### src/rtl/int_to_float_pkg.sv
// Shared types and constants for the integer-to-float converter.
package int_to_float_pkg;

   typedef enum logic [1:0] {
      IDLE  = 2'd0,
      NORM  = 2'd1,
      ROUND = 2'd2,
      DONE  = 2'd3
   } state_t;

   localparam int EXP_W  = 8;
   localparam int FRAC_W = 23;

   localparam logic [EXP_W-1:0] EXP_BIAS  = 8'd127;
   // A magnitude with its leading one already at bit 31 has value 2^31.
   localparam logic [EXP_W-1:0] EXP_START = EXP_BIAS + 8'd31;

endpackage

### src/rtl/ieee754_rounder.sv
// Combinational fraction rounder. Define INT_TO_FLOAT_ROUND_EN for
// round-to-nearest-even; otherwise the fraction is truncated.
module ieee754_rounder
   import int_to_float_pkg::*;
(
   input  logic [FRAC_W-1:0] fraction,
   input  logic              guard,
   input  logic              sticky,
   input  logic [EXP_W-1:0]  exp,
   output logic [FRAC_W-1:0] fraction_rnd,
   output logic [EXP_W-1:0]  exp_rnd,
   output logic              inexact
);

   logic              round_up;
   logic              carry;
   logic [FRAC_W-1:0] frac_sum;

`ifdef INT_TO_FLOAT_ROUND_EN
   assign round_up = guard & (sticky | fraction[0]);
`else
   assign round_up = 1'b0;
`endif

   // A carry out of the fraction leaves it all zeros and bumps the exponent.
   assign {carry, frac_sum} = {1'b0, fraction} + {{FRAC_W{1'b0}}, round_up};
   assign fraction_rnd      = frac_sum;
   assign exp_rnd           = exp + {{(EXP_W-1){1'b0}}, carry};
   assign inexact           = guard | sticky;

endmodule

### src/rtl/int_to_float_seq.sv
// Sequential int32 -> IEEE754 single converter, one operand in flight.
// Rounding mode selected by INT_TO_FLOAT_ROUND_EN (see ieee754_rounder).
module int_to_float_seq
   import int_to_float_pkg::*;
#(
   parameter int SHIFT_STEP = 1
)(
   input  logic        clk,
   input  logic        rst_n,
   input  logic        in_valid,
   output logic        in_ready,
   input  logic [31:0] in_int,
   output logic        out_valid,
   input  logic        out_ready,
   output logic [31:0] out_float,
   output logic        out_inexact,
   output logic        busy
);

   localparam logic [EXP_W-1:0] STEP_EXP = EXP_W'(SHIFT_STEP);

   state_t             state;
   logic               sign;
   logic [31:0]        mag;
   logic [EXP_W-1:0]   exp;

   logic [31:0]        in_abs;
   logic               norm_wide;
   logic [FRAC_W-1:0]  frac_rnd;
   logic [EXP_W-1:0]   exp_rnd;
   logic               inexact_rnd;

   // Two's-complement negate; -2^31 wraps onto itself as unsigned 0x80000000.
   assign in_abs    = in_int[31] ? (~in_int + 32'd1) : in_int;
   assign norm_wide = (mag[31 -: SHIFT_STEP] == '0);

   assign in_ready  = (state == IDLE);
   assign busy      = (state != IDLE);

   ieee754_rounder u_rounder (
      .fraction     (mag[30:8]),
      .guard        (mag[7]),
      .sticky       (|mag[6:0]),
      .exp          (exp),
      .fraction_rnd (frac_rnd),
      .exp_rnd      (exp_rnd),
      .inexact      (inexact_rnd)
   );

   always_ff @(posedge clk) begin
      if (!rst_n) begin
         state       <= IDLE;
         sign        <= 1'b0;
         mag         <= '0;
         exp         <= '0;
         out_valid   <= 1'b0;
         out_float   <= '0;
         out_inexact <= 1'b0;
      end else begin
         case (state)
            IDLE: begin
               if (in_valid) begin
                  sign <= in_int[31];
                  mag  <= in_abs;
                  exp  <= EXP_START;
                  if (in_int == 32'd0) begin
                     out_float   <= '0;
                     out_inexact <= 1'b0;
                     out_valid   <= 1'b1;
                     state       <= DONE;
                  end else begin
                     state <= NORM;
                  end
               end
            end
            NORM: begin
               if (mag[31]) begin
                  state <= ROUND;
               end else if (norm_wide) begin
                  mag <= mag << SHIFT_STEP;
                  exp <= exp - STEP_EXP;
               end else begin
                  mag <= mag << 1;
                  exp <= exp - 8'd1;
               end
            end
            ROUND: begin
               out_float   <= {sign, exp_rnd, frac_rnd};
               out_inexact <= inexact_rnd;
               out_valid   <= 1'b1;
               state       <= DONE;
            end
            DONE: begin
               if (out_ready) begin
                  out_valid <= 1'b0;
                  state     <= IDLE;
               end
            end
            default: state <= IDLE;
         endcase
      end
   end

endmodule
### config.mk
export PLATFORM = ihp-sg13g2
export DESIGN_NAME = int_to_float_seq
export DESIGN_NICKNAME = d
export VERILOG_FILES = /design/src/rtl/int_to_float_pkg.sv /design/src/rtl/ieee754_rounder.sv /design/src/rtl/int_to_float_seq.sv
export SDC_FILE = /design/constraint.sdc
export NUM_CORES = 1
export LEC_CHECK = 0
export ABC_AREA = 1
export ABC_CLOCK_PERIOD_IN_PS = 3100
export BUFFER_PORTS_ARGS = -buffer_cell sg13g2_buf_2
export CELL_PAD_IN_SITES_DETAIL_PLACEMENT = 1
export CELL_PAD_IN_SITES_GLOBAL_PLACEMENT = 1
export CORE_MARGIN = 22
export CORE_UTILIZATION = 30
export CTS_CLUSTER_DIAMETER = 80
export CTS_CLUSTER_SIZE = 8
export DETAILED_ROUTE_END_ITERATION = 10
export GPL_TIMING_DRIVEN = 0
export PLACE_DENSITY = 0.59
export SLEW_MARGIN = 10
export SYNTH_ARGS = -nofsm -noshare
export SYNTH_HDL_FRONTEND = slang
export SYNTH_HIERARCHICAL = 1
export SYNTH_SLANG_ARGS = --single-unit
### constraint.sdc
create_clock -name clk -period 3.1 [get_ports clk]
set_input_delay 0.155 -clock clk [delete_from_list [all_inputs] [get_ports clk]]
set_output_delay 0.155 -clock clk [all_outputs]
set_load 0.005 [all_outputs]
==> results of run 1 <==
registers in the layout, indices dropped and copies added (netlist names):
register and cells:
mag 32, out_float 32, exp 8, state 2, out_inexact 1, out_valid 1, sign 1
Yosys cell counts (2+ instances only):
cell type / n / area [um2]
sg13g2_dfrbpq_1: 77 / 3770
sg13g2_nand2_1: 66 / 479
sg13g2_a21oi_1: 64 / 581
sg13g2_buf_1: 58 / 421
sg13g2_inv_1: 41 / 223
sg13g2_o21ai_1: 34 / 308
sg13g2_nand2_2: 32 / 348
sg13g2_nor2_1: 31 / 225
sg13g2_a21oi_2: 30 / 435
sg13g2_nand3_1: 28 / 254
sg13g2_a22oi_1: 25 / 271
sg13g2_nand2b_1: 10 / 90.7
sg13g2_nand3b_1: 6 / 76.2
sg13g2_nor3_1: 5 / 45.4
sg13g2_xnor2_1: 5 / 72.6
sg13g2_a21o_1: 3 / 38.1
sg13g2_a221oi_1: 3 / 43.5
sg13g2_buf_16: 3 / 136
sg13g2_nand4_1: 3 / 32.7
sg13g2_nor2_2: 3 / 32.7
sg13g2_nor3_2: 3 / 49.0
sg13g2_inv_2: 2 / 14.5
sg13g2_or2_1: 2 / 18.1
stage by stage:
step	area (um2)	setup slack (ns)
6_report	10200	0.887
5_1_grt	10200	0.604
4_1_cts	10200	0.860
3_5_place_dp	9440	0.545
3_3_place_gp	9240	0.803
2_1_floorplan	8610	1.36
metal layers:
| metal | routed length, um | vias up | share of wire, % |
|---|---|---|---|
| Metal1 | - | 2168 | - |
| Metal2 | 10500 | 1820 | 52 |
| Metal3 | 9360 | 46 | 46 |
| Metal4 | 257 | 2 | 1.3 |
| Metal5 | 7 | - | 0.035 |
placed cells by master (no fill, tap or decap), drive strengths merged, types with 8 or more instances in the layout:
master,count
dfrbpq,77
a22oi,25
tiehi,77
nor2,34
nand2b,10
inv,46
nand2,98
o21ai,34
a21oi,94
nor3,8
nand3,28
buf,177
worst register-to-register path: stages, from the launching register on:
cell             delay [ns]
sg13g2_dfrbpq_1        0.16
sg13g2_buf_1           0.13
sg13g2_nor2_2          0.14
sg13g2_inv_1           0.13
sg13g2_nor2_1          0.32
sg13g2_nor2_1          0.10
sg13g2_buf_1           0.12
sg13g2_buf_1           0.19
sg13g2_inv_1           0.21
sg13g2_nand2b_1        0.17
sg13g2_or2_1           0.16
sg13g2_xor2_1          0.10
sg13g2_a21oi_1         0.07
layout make-up:
cell class / instances / area, um2 / area share, %
tie cells: 77 / 559 / 5.48
clock buffers: 17 / 749 / 7.34
inverters: 43 / 238 / 2.33
plain buffers: 63 / 595 / 5.83
repair buffers: 97 / 831 / 8.14
flip-flops and latches: 77 / 3770 / 37.0
multi-input cells: 357 / 3450 / 33.8
clock inverters: 3 / 16.3 / 0.160
power groups by stage:
stage | Combinational [mW] | Clock [mW] | Sequential (mW)
6_report | 0.381 | 1.11 | 1.49
5_1_grt | 0.431 | 1.16 | 1.49
4_1_cts | 0.386 | 1.13 | 1.49
3_5_place_dp | 0.384 | 0 | 1.50
3_3_place_gp | 0.355 | 0 | 1.50
2_1_floorplan | 0.250 | 0 | 1.48
path summary, 6_finish.rpt:
path                        end  slack (ns)  depth (start not counted)
hold / removal           exp[0]        0.07                          2
setup / recovery  out_float[28]        0.89                         17
setup reg to reg         exp[2]        0.98                         12
hold reg to reg    out_float[3]        0.29                          2
kinds of logic after synthesis:
kind of cell              count (synthesis)  share of synthesized area, %
buffers and inverters                   106                          10.3
other                                     1                        0.0901
DFF                                      77                          46.8
AOI/OAI and AO/OA                       159                          20.8
and+or+nand+nor                         192                          20.9
xor gates and xnor gates                  6                          1.08
==> impl_results.rst, run 1 <==
.. list-table::
   :header-rows: 1

   * - Metric
     - Value
   * - Most used DFF post-synth
     - sg13g2_dfrbpq_1
   * - Drc violations
     - 0
   * - Clk_skew
     - 0.00680 ns
   * - Crit path DAT
     - 2.37 ns
   * - Number of clock sinks seen by CTS
     - 77
   * - Antenna fix cells
     - 0
   * - Global route total overflow
     - 0
   * - Proportion of synthesized chip area in sequential cells
     - 46.8%
   * - RSZ-0062 raised after global routing
     - no
   * - Core occupancy in the finished layout
     - 38.4%
   * - Number of vias per cell after detailed routing
     - 5.50
   * - Antenna-violating nets left
     - 0
   * - CTS tree
     - done
   * - Worst vdd ir
     - 5.90 mV
   * - Type of the worst setup path
     - in -> reg
   * - Switching fraction of total power
     - 20.4%
   * - Metal4 track utilization from global routing
     - 0%
   * - Headroom to the max-slew limit
     - 85.7%
   * - Slew Limit Fails
     - 0
   * - # resized after CTS
     - 0
   * - Yosys reg bits
     - 77
   * - DRT iter0 DRCs
     - 121
   * - Initial Util
     - 30.3%
   * - Inserted Clock Buffers
     - 17
   * - First-pass GRT wire length
     - 31000 um
   * - Metal2 Track Usage GR
     - 15.9%
   * - Cell row count
     - 43
   * - Final Critical Period
     - 2.21 ns
   * - Count of placed standard cells including taps
     - 714
   * - Worst Hold Margin
     - 0.0671 ns
   * - Count of endpoints failing hold in the final timing report
     - 0
   * - Count of pins on the block boundary
     - 72
   * - Number of cells in the finished layout apart from fillers
     - 734
   * - Share of the clock period used by the worst path after layout
     - 71.4%
   * - Class of the worst hold path
     - in -> reg
   * - Summed instance area of the synthesized netlist
     - 8060 um2
   * - Leakage
     - 1010 nW
   * - # Taps
     - 0
   * - Number of buffer and inverter instances along the worst setup path
     - 5
   * - Post-Synthesis Cells
     - 541
   * - Crit path launch type
     - primary input
   * - Skew-Pair Late Insertion Delay
     - 0.30 ns
   * - Part of the power in combinational logic
     - 12.8%
   * - Setup crit start
     - in_int[0]
   * - Routability-driven placement congestion ratio
     - 0.508
   * - Via count of the first global-routing pass
     - 4433
   * - Required time reported for the critical path endpoint
     - 3.26 ns
   * - Final-layout setup total negative slack
     - 0 ns
   * - Longest individual stage delay on the worst path
     - 0.24 ns
   * - Pin count of the biggest net entering global routing
     - 17
   * - Post-detail-place hpwl
     - 16600 um
   * - Switching component of the power
     - 608 uW
   * - Sort of element at the end of the critical path
     - register
   * - Maximum capacitance violations
     - 0
   * - Area overhead of the layout relative to synthesis
     - 26.7%
   * - Global route hottest layer
     - Metal2
   * - Die footprint
     - 43200 um2
   * - Synthesis Warnings
     - 4
   * - Via count
     - 4036
   * - Failing checks
     - fanout limit
   * - Die width
     - 208 um
   * - Transition time at the pin with the least slew margin
     - 0.359 ns
   * - Combined global-route utilization of all metal layers
     - 6.52%
   * - Startpoint of the worst hold path
     - in_valid
   * - Initial antenna violation count
     - 0
   * - Number of hold buffers added after CTS
     - 0
   * - Proportion of layout cells with a drive suffix above 1
     - 22.1%
   * - Clock root buffer master
     - sg13g2_buf_8
   * - Reg clk slew, reported paths
     - 0.03 ns
   * - Final nets
     - 769
   * - CTS max path bufs
     - 2
   * - Top fanout value on the critical path
     - 8
   * - Core ar.
     - 26600 um2
   * - Metal3 layer usage reported by global route
     - 10.8%
   * - Filler Cell Count
     - 1941
   * - H-tree Lvls
     - 4
   * - Maximum operating frequency
     - 452 MHz
   * - Die height
     - 208 um
   * - Proportion of power drawn by flip-flops and latches
     - 49.9%
   * - Startpoint of the worst register-to-register path
     - state[0]
   * - Detailed-router iteration count before antenna repair
     - 4
   * - Number of buffers inserted by port buffering
     - 70
   * - Postcts setup bufs
     - 0
   * - Overall power
     - 2.98 mW
   * - Chain of cells forming the critical path
     - buf_2 > nor2_2 > nand4_1 > nor3_2 > nand4_1 > nor3_2 > nand4_1 > buf_4 > nor3_2 > nand3_1 > nand2_2 > nand2_2 > buf_8 > buf_16 > buf_1 > nand2_2 > a21oi_2
   * - Result of the run
     - finished, violations left
   * - Final setup fails
     - 0
   * - Clk network pwr share
     - 37.3%
   * - Sum of routed wire length over all layers
     - 20200 um
   * - Number of max-fanout violations in the final report
     - 1
   * - Number of different library cells in the post-synthesis netlist
     - 30
   * - Synthesized area per cell
     - 14.9 um2
   * - Internal power
     - 2.37 mW
   * - Wire length per cell
     - 27.5 um
   * - CP delay by family, top
     - simple AND/OR/NAND/NOR gates
   * - P per Cell Area
     - 292 nW/um2
   * - CP max stage cell
     - sg13g2_nand4_1
Note: power is estimated with default switching activity, not from simulation.
==> run 2: changes to the inputs <==
Settings changed: ABC_AREA 1 to 0, ABC_CLOCK_PERIOD_IN_PS 3100 to 1800, PLACE_DENSITY 0.59 to 0.6.
Clock period 3.1 ns to 1.8 ns, I/O delays scaled along.
==> impl_results.rst, run 2 <==
.. list-table::
   :header-rows: 1

   * - Metric
     - Value
   * - Number of vias per cell after detailed routing
     - 5.88
   * - Reg-to-reg setup timing slack
     - 0.13 ns
   * - Slew Limit Fails
     - 0
   * - Inserted Clock Buffers
     - 17
   * - RSZ-0062 raised after global routing
     - no
   * - Startpoint of the worst register-to-register path
     - state[1]
   * - Wire length the detailed router placed on Metal2
     - 11900 um
   * - Antenna fix cells
     - 0
   * - Via count
     - 4322
   * - Post-synth top area share
     - 45.1%
   * - Number of clock sinks seen by CTS
     - 77
   * - Drc violations
     - 0
   * - Worst vdd ir
     - 8.07 mV
   * - Longest individual stage delay on the worst path
     - 0.30 ns
   * - Summed instance area of the synthesized netlist
     - 8360 um2
   * - CTS tree
     - done
   * - Overall power
     - 4.93 mW
   * - P per Cell Area
     - 469 nW/um2
   * - Combinational family with the most area after synthesis
     - simple AND/OR/NAND/NOR gates
   * - Fraction of the mapped netlist area in compound gates
     - 16.9%
   * - Final-layout setup total negative slack
     - 0 ns
   * - Crit path launch type
     - register
   * - Final setup fails
     - 0
   * - Antenna-violating nets left
     - 0
   * - Routability-driven placement congestion ratio
     - 0.521
   * - Dominant cell by count in the synthesized netlist
     - sg13g2_dfrbpq_1
   * - Die width
     - 211 um
   * - Maximum operating frequency
     - 600 MHz
   * - Sum of routed wire length over all layers
     - 22500 um
   * - Xor and xnor area share after synthesis
     - 2.78%
   * - Top cells by count, synth
     - sg13g2_dfrbpq_1, sg13g2_buf_1, sg13g2_and2_1, sg13g2_a21o_1, sg13g2_o21ai_1
   * - Routed length on Metal3
     - 10300 um
   * - Final nets
     - 770
   * - Required time reported for the critical path endpoint
     - 1.98 ns
   * - Count of pins on the block boundary
     - 72
   * - Initial Util
     - 30.9%
   * - Headroom to the max-slew limit
     - 87.2%
   * - Chain of cells forming the critical path
     - buf_2 > nand2b_1 > nor2_1 > buf_1 > buf_1 > a22oi_1 > o21ai_1 > nand3b_1
   * - Library cell with the largest summed area after synthesis
     - sg13g2_dfrbpq_1
   * - Internal power
     - 3.98 mW
   * - Number of different library cells in the post-synthesis netlist
     - 33
   * - Type of the worst setup path
     - reg -> reg
   * - DRT iter0 DRCs
     - 142
   * - Setup crit end
     - mag[29]
   * - Number of max-fanout violations in the final report
     - 1
   * - Core ar.
     - 27100 um2
   * - Post-Synthesis Cells
     - 540
   * - CP max stage cell
     - sg13g2_nor2_1
   * - Failing checks
     - fanout limit
   * - Switching fraction of total power
     - 19.2%
   * - Post-detail-place hpwl
     - 18400 um
   * - Count of endpoints failing hold in the final timing report
     - 0
   * - Sort of element at the end of the critical path
     - register
   * - Area overhead of the layout relative to synthesis
     - 25.9%
   * - Via count of the first global-routing pass
     - 4757
   * - Yosys reg bits
     - 77
   * - Routed Metal4 length
     - 317 um
   * - Top fanout value on the critical path
     - 8
   * - Area occupied by multi-input gates
     - 3920 um2
   * - Sequential cell area in the final layout
     - 3770 um2
   * - Initial antenna violation count
     - 0
   * - Switching component of the power
     - 949 uW
   * - Combined global-route utilization of all metal layers
     - 6.95%
   * - Global route total overflow
     - 0
   * - Number of hold buffers added after CTS
     - 0
   * - Clk_skew
     - 0.0145 ns
   * - Cell row count
     - 43
   * - Final Critical Period
     - 1.67 ns
   * - Class of the worst hold path
     - in -> reg
   * - Setup crit start
     - state[1]
   * - Post-synthesis share of cell area spent on and, or, nand and nor gates
     - 25.6%
   * - Critical path's most frequent cell
     - sg13g2_buf_1
   * - Transition time at the pin with the least slew margin
     - 0.320 ns
   * - Most common cell after layout, fill and taps aside
     - sg13g2_buf_1
   * - # Taps
     - 0
   * - Skew-Pair Late Insertion Delay
     - 0.30 ns
   * - Postcts setup bufs
     - 0
   * - Clock root buffer master
     - sg13g2_buf_8
   * - Mux contribution to synthesized area
     - 1.52%
   * - # resized after CTS
     - 0
   * - First-pass GRT wire length
     - 34200 um
   * - Most used DFF post-synth
     - sg13g2_dfrbpq_1
   * - Clk network pwr share
     - 39.0%
   * - Capturing point of the worst reg2reg path
     - mag[29]
   * - Worst Hold Margin
     - 0.0211 ns
   * - Crit path DAT
     - 1.84 ns
   * - Share of the clock period used by the worst path after layout
     - 92.5%
   * - Reg clk slew, reported paths
     - 0.03 ns
   * - Pin count of the biggest net entering global routing
     - 17
   * - Registers with the most flip-flops
     - mag: 32 flops, out_float: 32 flops, exp: 8 flops
   * - Proportion of synthesized chip area in sequential cells
     - 45.1%
   * - Synthesis Warnings
     - 4
   * - Worst reg2reg path depth
     - 8
   * - Die footprint
     - 44500 um2
   * - Leakage
     - 1020 nW
   * - Maximum capacitance violations
     - 0
   * - Proportion of power drawn by flip-flops and latches
     - 50.7%
   * - Proportion of layout cells with a drive suffix above 1
     - 14.3%
   * - Top area cells in the synthesized netlist
     - sg13g2_dfrbpq_1, sg13g2_a21o_1, sg13g2_buf_1
   * - CTS max path bufs
     - 2
   * - Filler Cell Count
     - 1952
   * - Synthesized area per cell
     - 15.5 um2
   * - Die height
     - 211 um
   * - Commonest non-fill, non-tap cells in the layout
     - sg13g2_buf_1, sg13g2_buf_2, sg13g2_dfrbpq_1, sg13g2_tiehi, sg13g2_and2_1
   * - Result of the run
     - finished, violations left
   * - Part of the power in combinational logic
     - 10.3%
   * - H-tree Lvls
     - 4
   * - Number of buffers inserted by port buffering
     - 66
   * - Detailed-router iteration count before antenna repair
     - 4
   * - Wire length per cell
     - 30.6 um
==> run 2: cell count changes after synthesis, moves of 10 or more <==
cell / previous run / this run
sg13g2_nor4_1: 1 / 11
sg13g2_nand3_1: 28 / 15
sg13g2_and2_1: 1 / 41
sg13g2_nand2_1: 66 / 23
sg13g2_a21oi_2: 30 / 1
sg13g2_a21o_1: 3 / 38
sg13g2_inv_1: 41 / 13
sg13g2_a21oi_1: 64 / 24
sg13g2_nand2_2: 32 / 0
sg13g2_nor3_1: 5 / 20
sg13g2_nand4_1: 3 / 22
==> run 2: power groups by stage <==
stage	logic [mW]	registers, mW	clock network [mW]
floorplan	0.316	2.50	0
global placement	0.472	2.52	0
detailed placement	0.505	2.53	0
CTS	0.507	2.50	1.97
global route	0.569	2.51	2.05
finish	0.507	2.50	1.92
==> run 2: through the flow <==
| stage | utilization [%] | area, um2 | setup slack (ns) | instances |
|---|---|---|---|---|
| 2_1_floorplan | - | 8910 | 0.577 | 616 |
| 3_3_place_gp | 35.1 | 9510 | 0.270 | 682 |
| 3_5_place_dp | 36.0 | 9750 | -0.0511 | 715 |
| 4_1_cts | 38.8 | 10500 | 0.0476 | 735 |
| 5_1_grt | 38.9 | 10500 | 0.00507 | 735 |
| 6_report | 38.9 | 10500 | 0.134 | 735 |
==> run 2: metal layers <==
layer,global-route usage [%],part of all wire [%]
Metal5,0,0.0044
Metal3,11.5,46
Metal4,0.0896,1.4
Metal2,16.8,53
==> run 2: cell families after synthesis <==
logic type,count (synthesis)
simple gates,220
compound gates,131
buf+inv,88
flops,77
xor+xnor,16
mux,7
other cells,1
==> run 2: layout make-up <==
cell class              count  share of cell area [%]
multi-input cells         374                    37.2
repair buffers             99                    8.00
clock buffers              17                    7.12
flip-flops and latches     77                    35.8
clock inverters             3                   0.155
inverters                  13                   0.672
plain buffers              75                    5.69
tie cells                  77                    5.31
==> run 2: worst max-delay path: cells and delay by family, from the launching register on <==
kind,cells,cell delay [ns]
compound gates,2,0.24
buf+inv,3,0.57
simple gates,3,0.56
flops,1,0.17
==> run 2: how the worst min path moves through the flow <==
stage / from / to / slack (ns) / depth (start not counted)
after floorplan: in_int[0] / mag[0] / 0.22 / 2
after global placement: sign / sign / 0.29 / 2
after detailed placement: out_float[11] / out_float[11] / 0.30 / 1
after CTS: in_int[26] / mag[26] / 0.005 / 3
after global routing: in_int[0] / mag[0] / 0.02 / 3
final: in_int[26] / mag[26] / 0.02 / 3
==> run 3: changes to the inputs <==
Settings changed: CORE_UTILIZATION 30 to 41, PLACE_DENSITY 0.6 to 0.78, SYNTH_HIERARCHICAL 1 to not set.
==> impl_results.rst, run 3 <==
.. list-table::
   :header-rows: 1

   * - Metric
     - Value
   * - Number of buffers inserted by port buffering
     - 65
   * - Global route total overflow
     - 0
   * - Top area cells in the synthesized netlist
     - sg13g2_dfrbpq_1, sg13g2_a21o_1, sg13g2_o21ai_1
   * - First-pass GRT wire length
     - 33800 um
   * - Headroom to the max-slew limit
     - 85.8%
   * - Number of max-fanout violations in the final report
     - 1
   * - Number of clock sinks seen by CTS
     - 77
   * - Cell row count
     - 37
   * - Summed instance area of the synthesized netlist
     - 8230 um2
   * - Maximum operating frequency
     - 593 MHz
   * - Inserted Clock Buffers
     - 17
   * - Drc violations
     - 0
   * - Pin count of the biggest net entering global routing
     - 17
   * - Area overhead of the layout relative to synthesis
     - 27.0%
   * - Top cells by count, synth
     - sg13g2_dfrbpq_1, sg13g2_a21o_1, sg13g2_o21ai_1, sg13g2_and2_1, sg13g2_nor2_1
   * - Synthesis Warnings
     - 1
   * - Routability-driven placement congestion ratio
     - 0.517
   * - Leakage
     - 571 nW
   * - Final-layout setup total negative slack
     - 0 ns
   * - Number of vias per cell after detailed routing
     - 6.32
   * - Sort of element at the end of the critical path
     - register
   * - Post-detail-place hpwl
     - 18200 um
   * - # Taps
     - 0
   * - Count of placed standard cells including taps
     - 698
   * - CTS max path bufs
     - 2
   * - Dominant cell by count in the synthesized netlist
     - sg13g2_dfrbpq_1
   * - Crit path launch type
     - register
   * - Class of the worst hold path
     - in -> reg
   * - Core ar.
     - 19700 um2
   * - Die width
     - 186 um
   * - Overall power
     - 5.47 mW
   * - Final Critical Period
     - 1.69 ns
   * - Yosys reg bits
     - 77
   * - Commonest non-fill, non-tap cells in the layout
     - sg13g2_buf_2, sg13g2_dfrbpq_1, sg13g2_tiehi, sg13g2_buf_1
   * - DRT iter0 DRCs
     - 363
   * - Post-Synthesis Cells
     - 522
   * - Clock root buffer master
     - sg13g2_buf_8
   * - Library cell with the largest summed area after synthesis
     - sg13g2_dfrbpq_1
   * - Number of cells in the finished layout apart from fillers
     - 720
   * - Die footprint
     - 34500 um2
   * - Number of different library cells in the post-synthesis netlist
     - 37
   * - Via count of the first global-routing pass
     - 4665
   * - Count of pins on the block boundary
     - 72
   * - Worst vdd ir
     - 9.50 mV
   * - Share of the clock period used by the worst path after layout
     - 93.6%
   * - Maximum capacitance violations
     - 0
   * - Combined global-route utilization of all metal layers
     - 8.97%
   * - Failing checks
     - fanout limit
   * - Most common cell after layout, fill and taps aside
     - sg13g2_buf_2
   * - Registers with the most flip-flops
     - mag: 32 flops, out_float: 32 flops, exp: 8 flops
   * - Reg clk slew, reported paths
     - 0.03 ns
   * - Antenna fix cells
     - 0
   * - Sum of routed wire length over all layers
     - 22600 um
   * - H-tree Lvls
     - 4
   * - Required time reported for the critical path endpoint
     - 1.99 ns
   * - Detailed-router iteration count before antenna repair
     - 5
   * - Via count
     - 4553
   * - Proportion of synthesized chip area in sequential cells
     - 45.8%
   * - Worst Hold Margin
     - 0.0307 ns
   * - Final setup fails
     - 0
   * - Wire length per cell
     - 31.5 um
   * - Initial antenna violation count
     - 0
   * - Count of endpoints failing hold in the final timing report
     - 0
   * - Initial Util
     - 41.7%
   * - Antenna-violating nets left
     - 0
   * - Synthesized area per cell
     - 15.8 um2
   * - Result of the run
     - finished, violations left
   * - Skew-Pair Late Insertion Delay
     - 0.30 ns
   * - Transition time at the pin with the least slew margin
     - 0.357 ns
   * - Type of the worst setup path
     - reg -> reg
   * - Final nets
     - 755
   * - Top fanout value on the critical path
     - 8
   * - CTS tree
     - done
   * - P per Cell Area
     - 524 nW/um2
   * - Post-synth top area share
     - 45.8%
   * - Clk_skew
     - 0.0226 ns
   * - Slew Limit Fails
     - 0
   * - Most used DFF post-synth
     - sg13g2_dfrbpq_1
   * - Crit path DAT
     - 1.87 ns
   * - Proportion of layout cells with a drive suffix above 1
     - 17.1%
   * - Die height
     - 186 um
run 3: cell types whose count changed in the layout (fill, tap and decap cells not counted), moves of 6 or more:
cell	change
sg13g2_buf_1	-38
sg13g2_nand2b_1	-6
sg13g2_nand3_1	+6
sg13g2_buf_2	+8
sg13g2_nor2_1	+9
run 3: routing by layer:
metal / routed length, um / vias to the layer above / track usage [%]
Metal1: - / 2264 / -
Metal5: 129 / - / 0
Metal2: 11700 / 2106 / 22.8
Metal4: 1190 / 19 / 0.504
Metal3: 9600 / 164 / 13.7
run 3: timing repair:
item / in CTS / in global routing
gates resized for setup: 6 / 9
setup buffers: 1 / 0
hold endpoints to repair: 0 / 1
pin swaps: 0 / 0
hold buffers: 0 / 1
endpoints found under the setup margin: 21 / 27
run 3: metrics by stage:
stage | instance area [um2] | setup slack [ns] | utilization (%)
after floorplan | 8780 | 0.622 | -
after global placement | 9370 | 0.213 | 47.5
after detailed placement | 9620 | -0.147 | 48.8
after CTS | 10400 | 0.0113 | 52.7
after global routing | 10500 | -0.000365 | 53.0
final | 10500 | 0.114 | 53.0
run 3: worst paths after layout:
kind	slack, ns	depth (start not counted)	to	start
worst max-delay path	0.11	13	mag[9]	state[0]
worst min-delay path	0.03	3	mag[27]	in_int[27]
worst max register to register	0.11	13	mag[9]	state[0]
worst min register to register	0.30	1	out_float[22]	out_float[22]
run 3: area by class of cell:
class | instances | area [um2]
buffer | 45 | 397
fill | 1366 | 9290
multi-input combinational | 380 | 3960
timing repair buffer | 102 | 894
clock buffer | 17 | 749
sequential | 77 | 3770
inverter | 19 | 105
tie | 77 | 559
clock inverter | 3 | 16.3
run 3: power breakdown:
part	switching (mW)	internal, mW
logic	0.541	0.336
clock network	0.573	1.33
registers	0.0987	2.59
total	1.21	4.26
run 3: kinds of logic after synthesis:
family / count (synthesis) / synth area share, %
multiplexers: 5 / 1.10
other: 1 / 0.0882
flip-flops: 77 / 45.8
AO/OA/AOI/OAI: 132 / 17.3
XOR/XNOR: 16 / 2.82
buffers and inverters: 64 / 6.06
AND/OR/NAND/NOR: 227 / 26.8
run 3: worst max-delay path, stage by stage (launching register included):
cell and delay (ns):
sg13g2_dfrbpq_1 0.16, sg13g2_buf_2 0.08, sg13g2_buf_2 0.12, sg13g2_inv_1 0.09
sg13g2_nand2_2 0.09, sg13g2_inv_2 0.05, sg13g2_buf_4 0.13, sg13g2_a22oi_1 0.09
sg13g2_buf_2 0.13, sg13g2_buf_2 0.11, sg13g2_buf_2 0.14, sg13g2_a22oi_1 0.12
sg13g2_nand4_1 0.15, sg13g2_and2_1 0.12
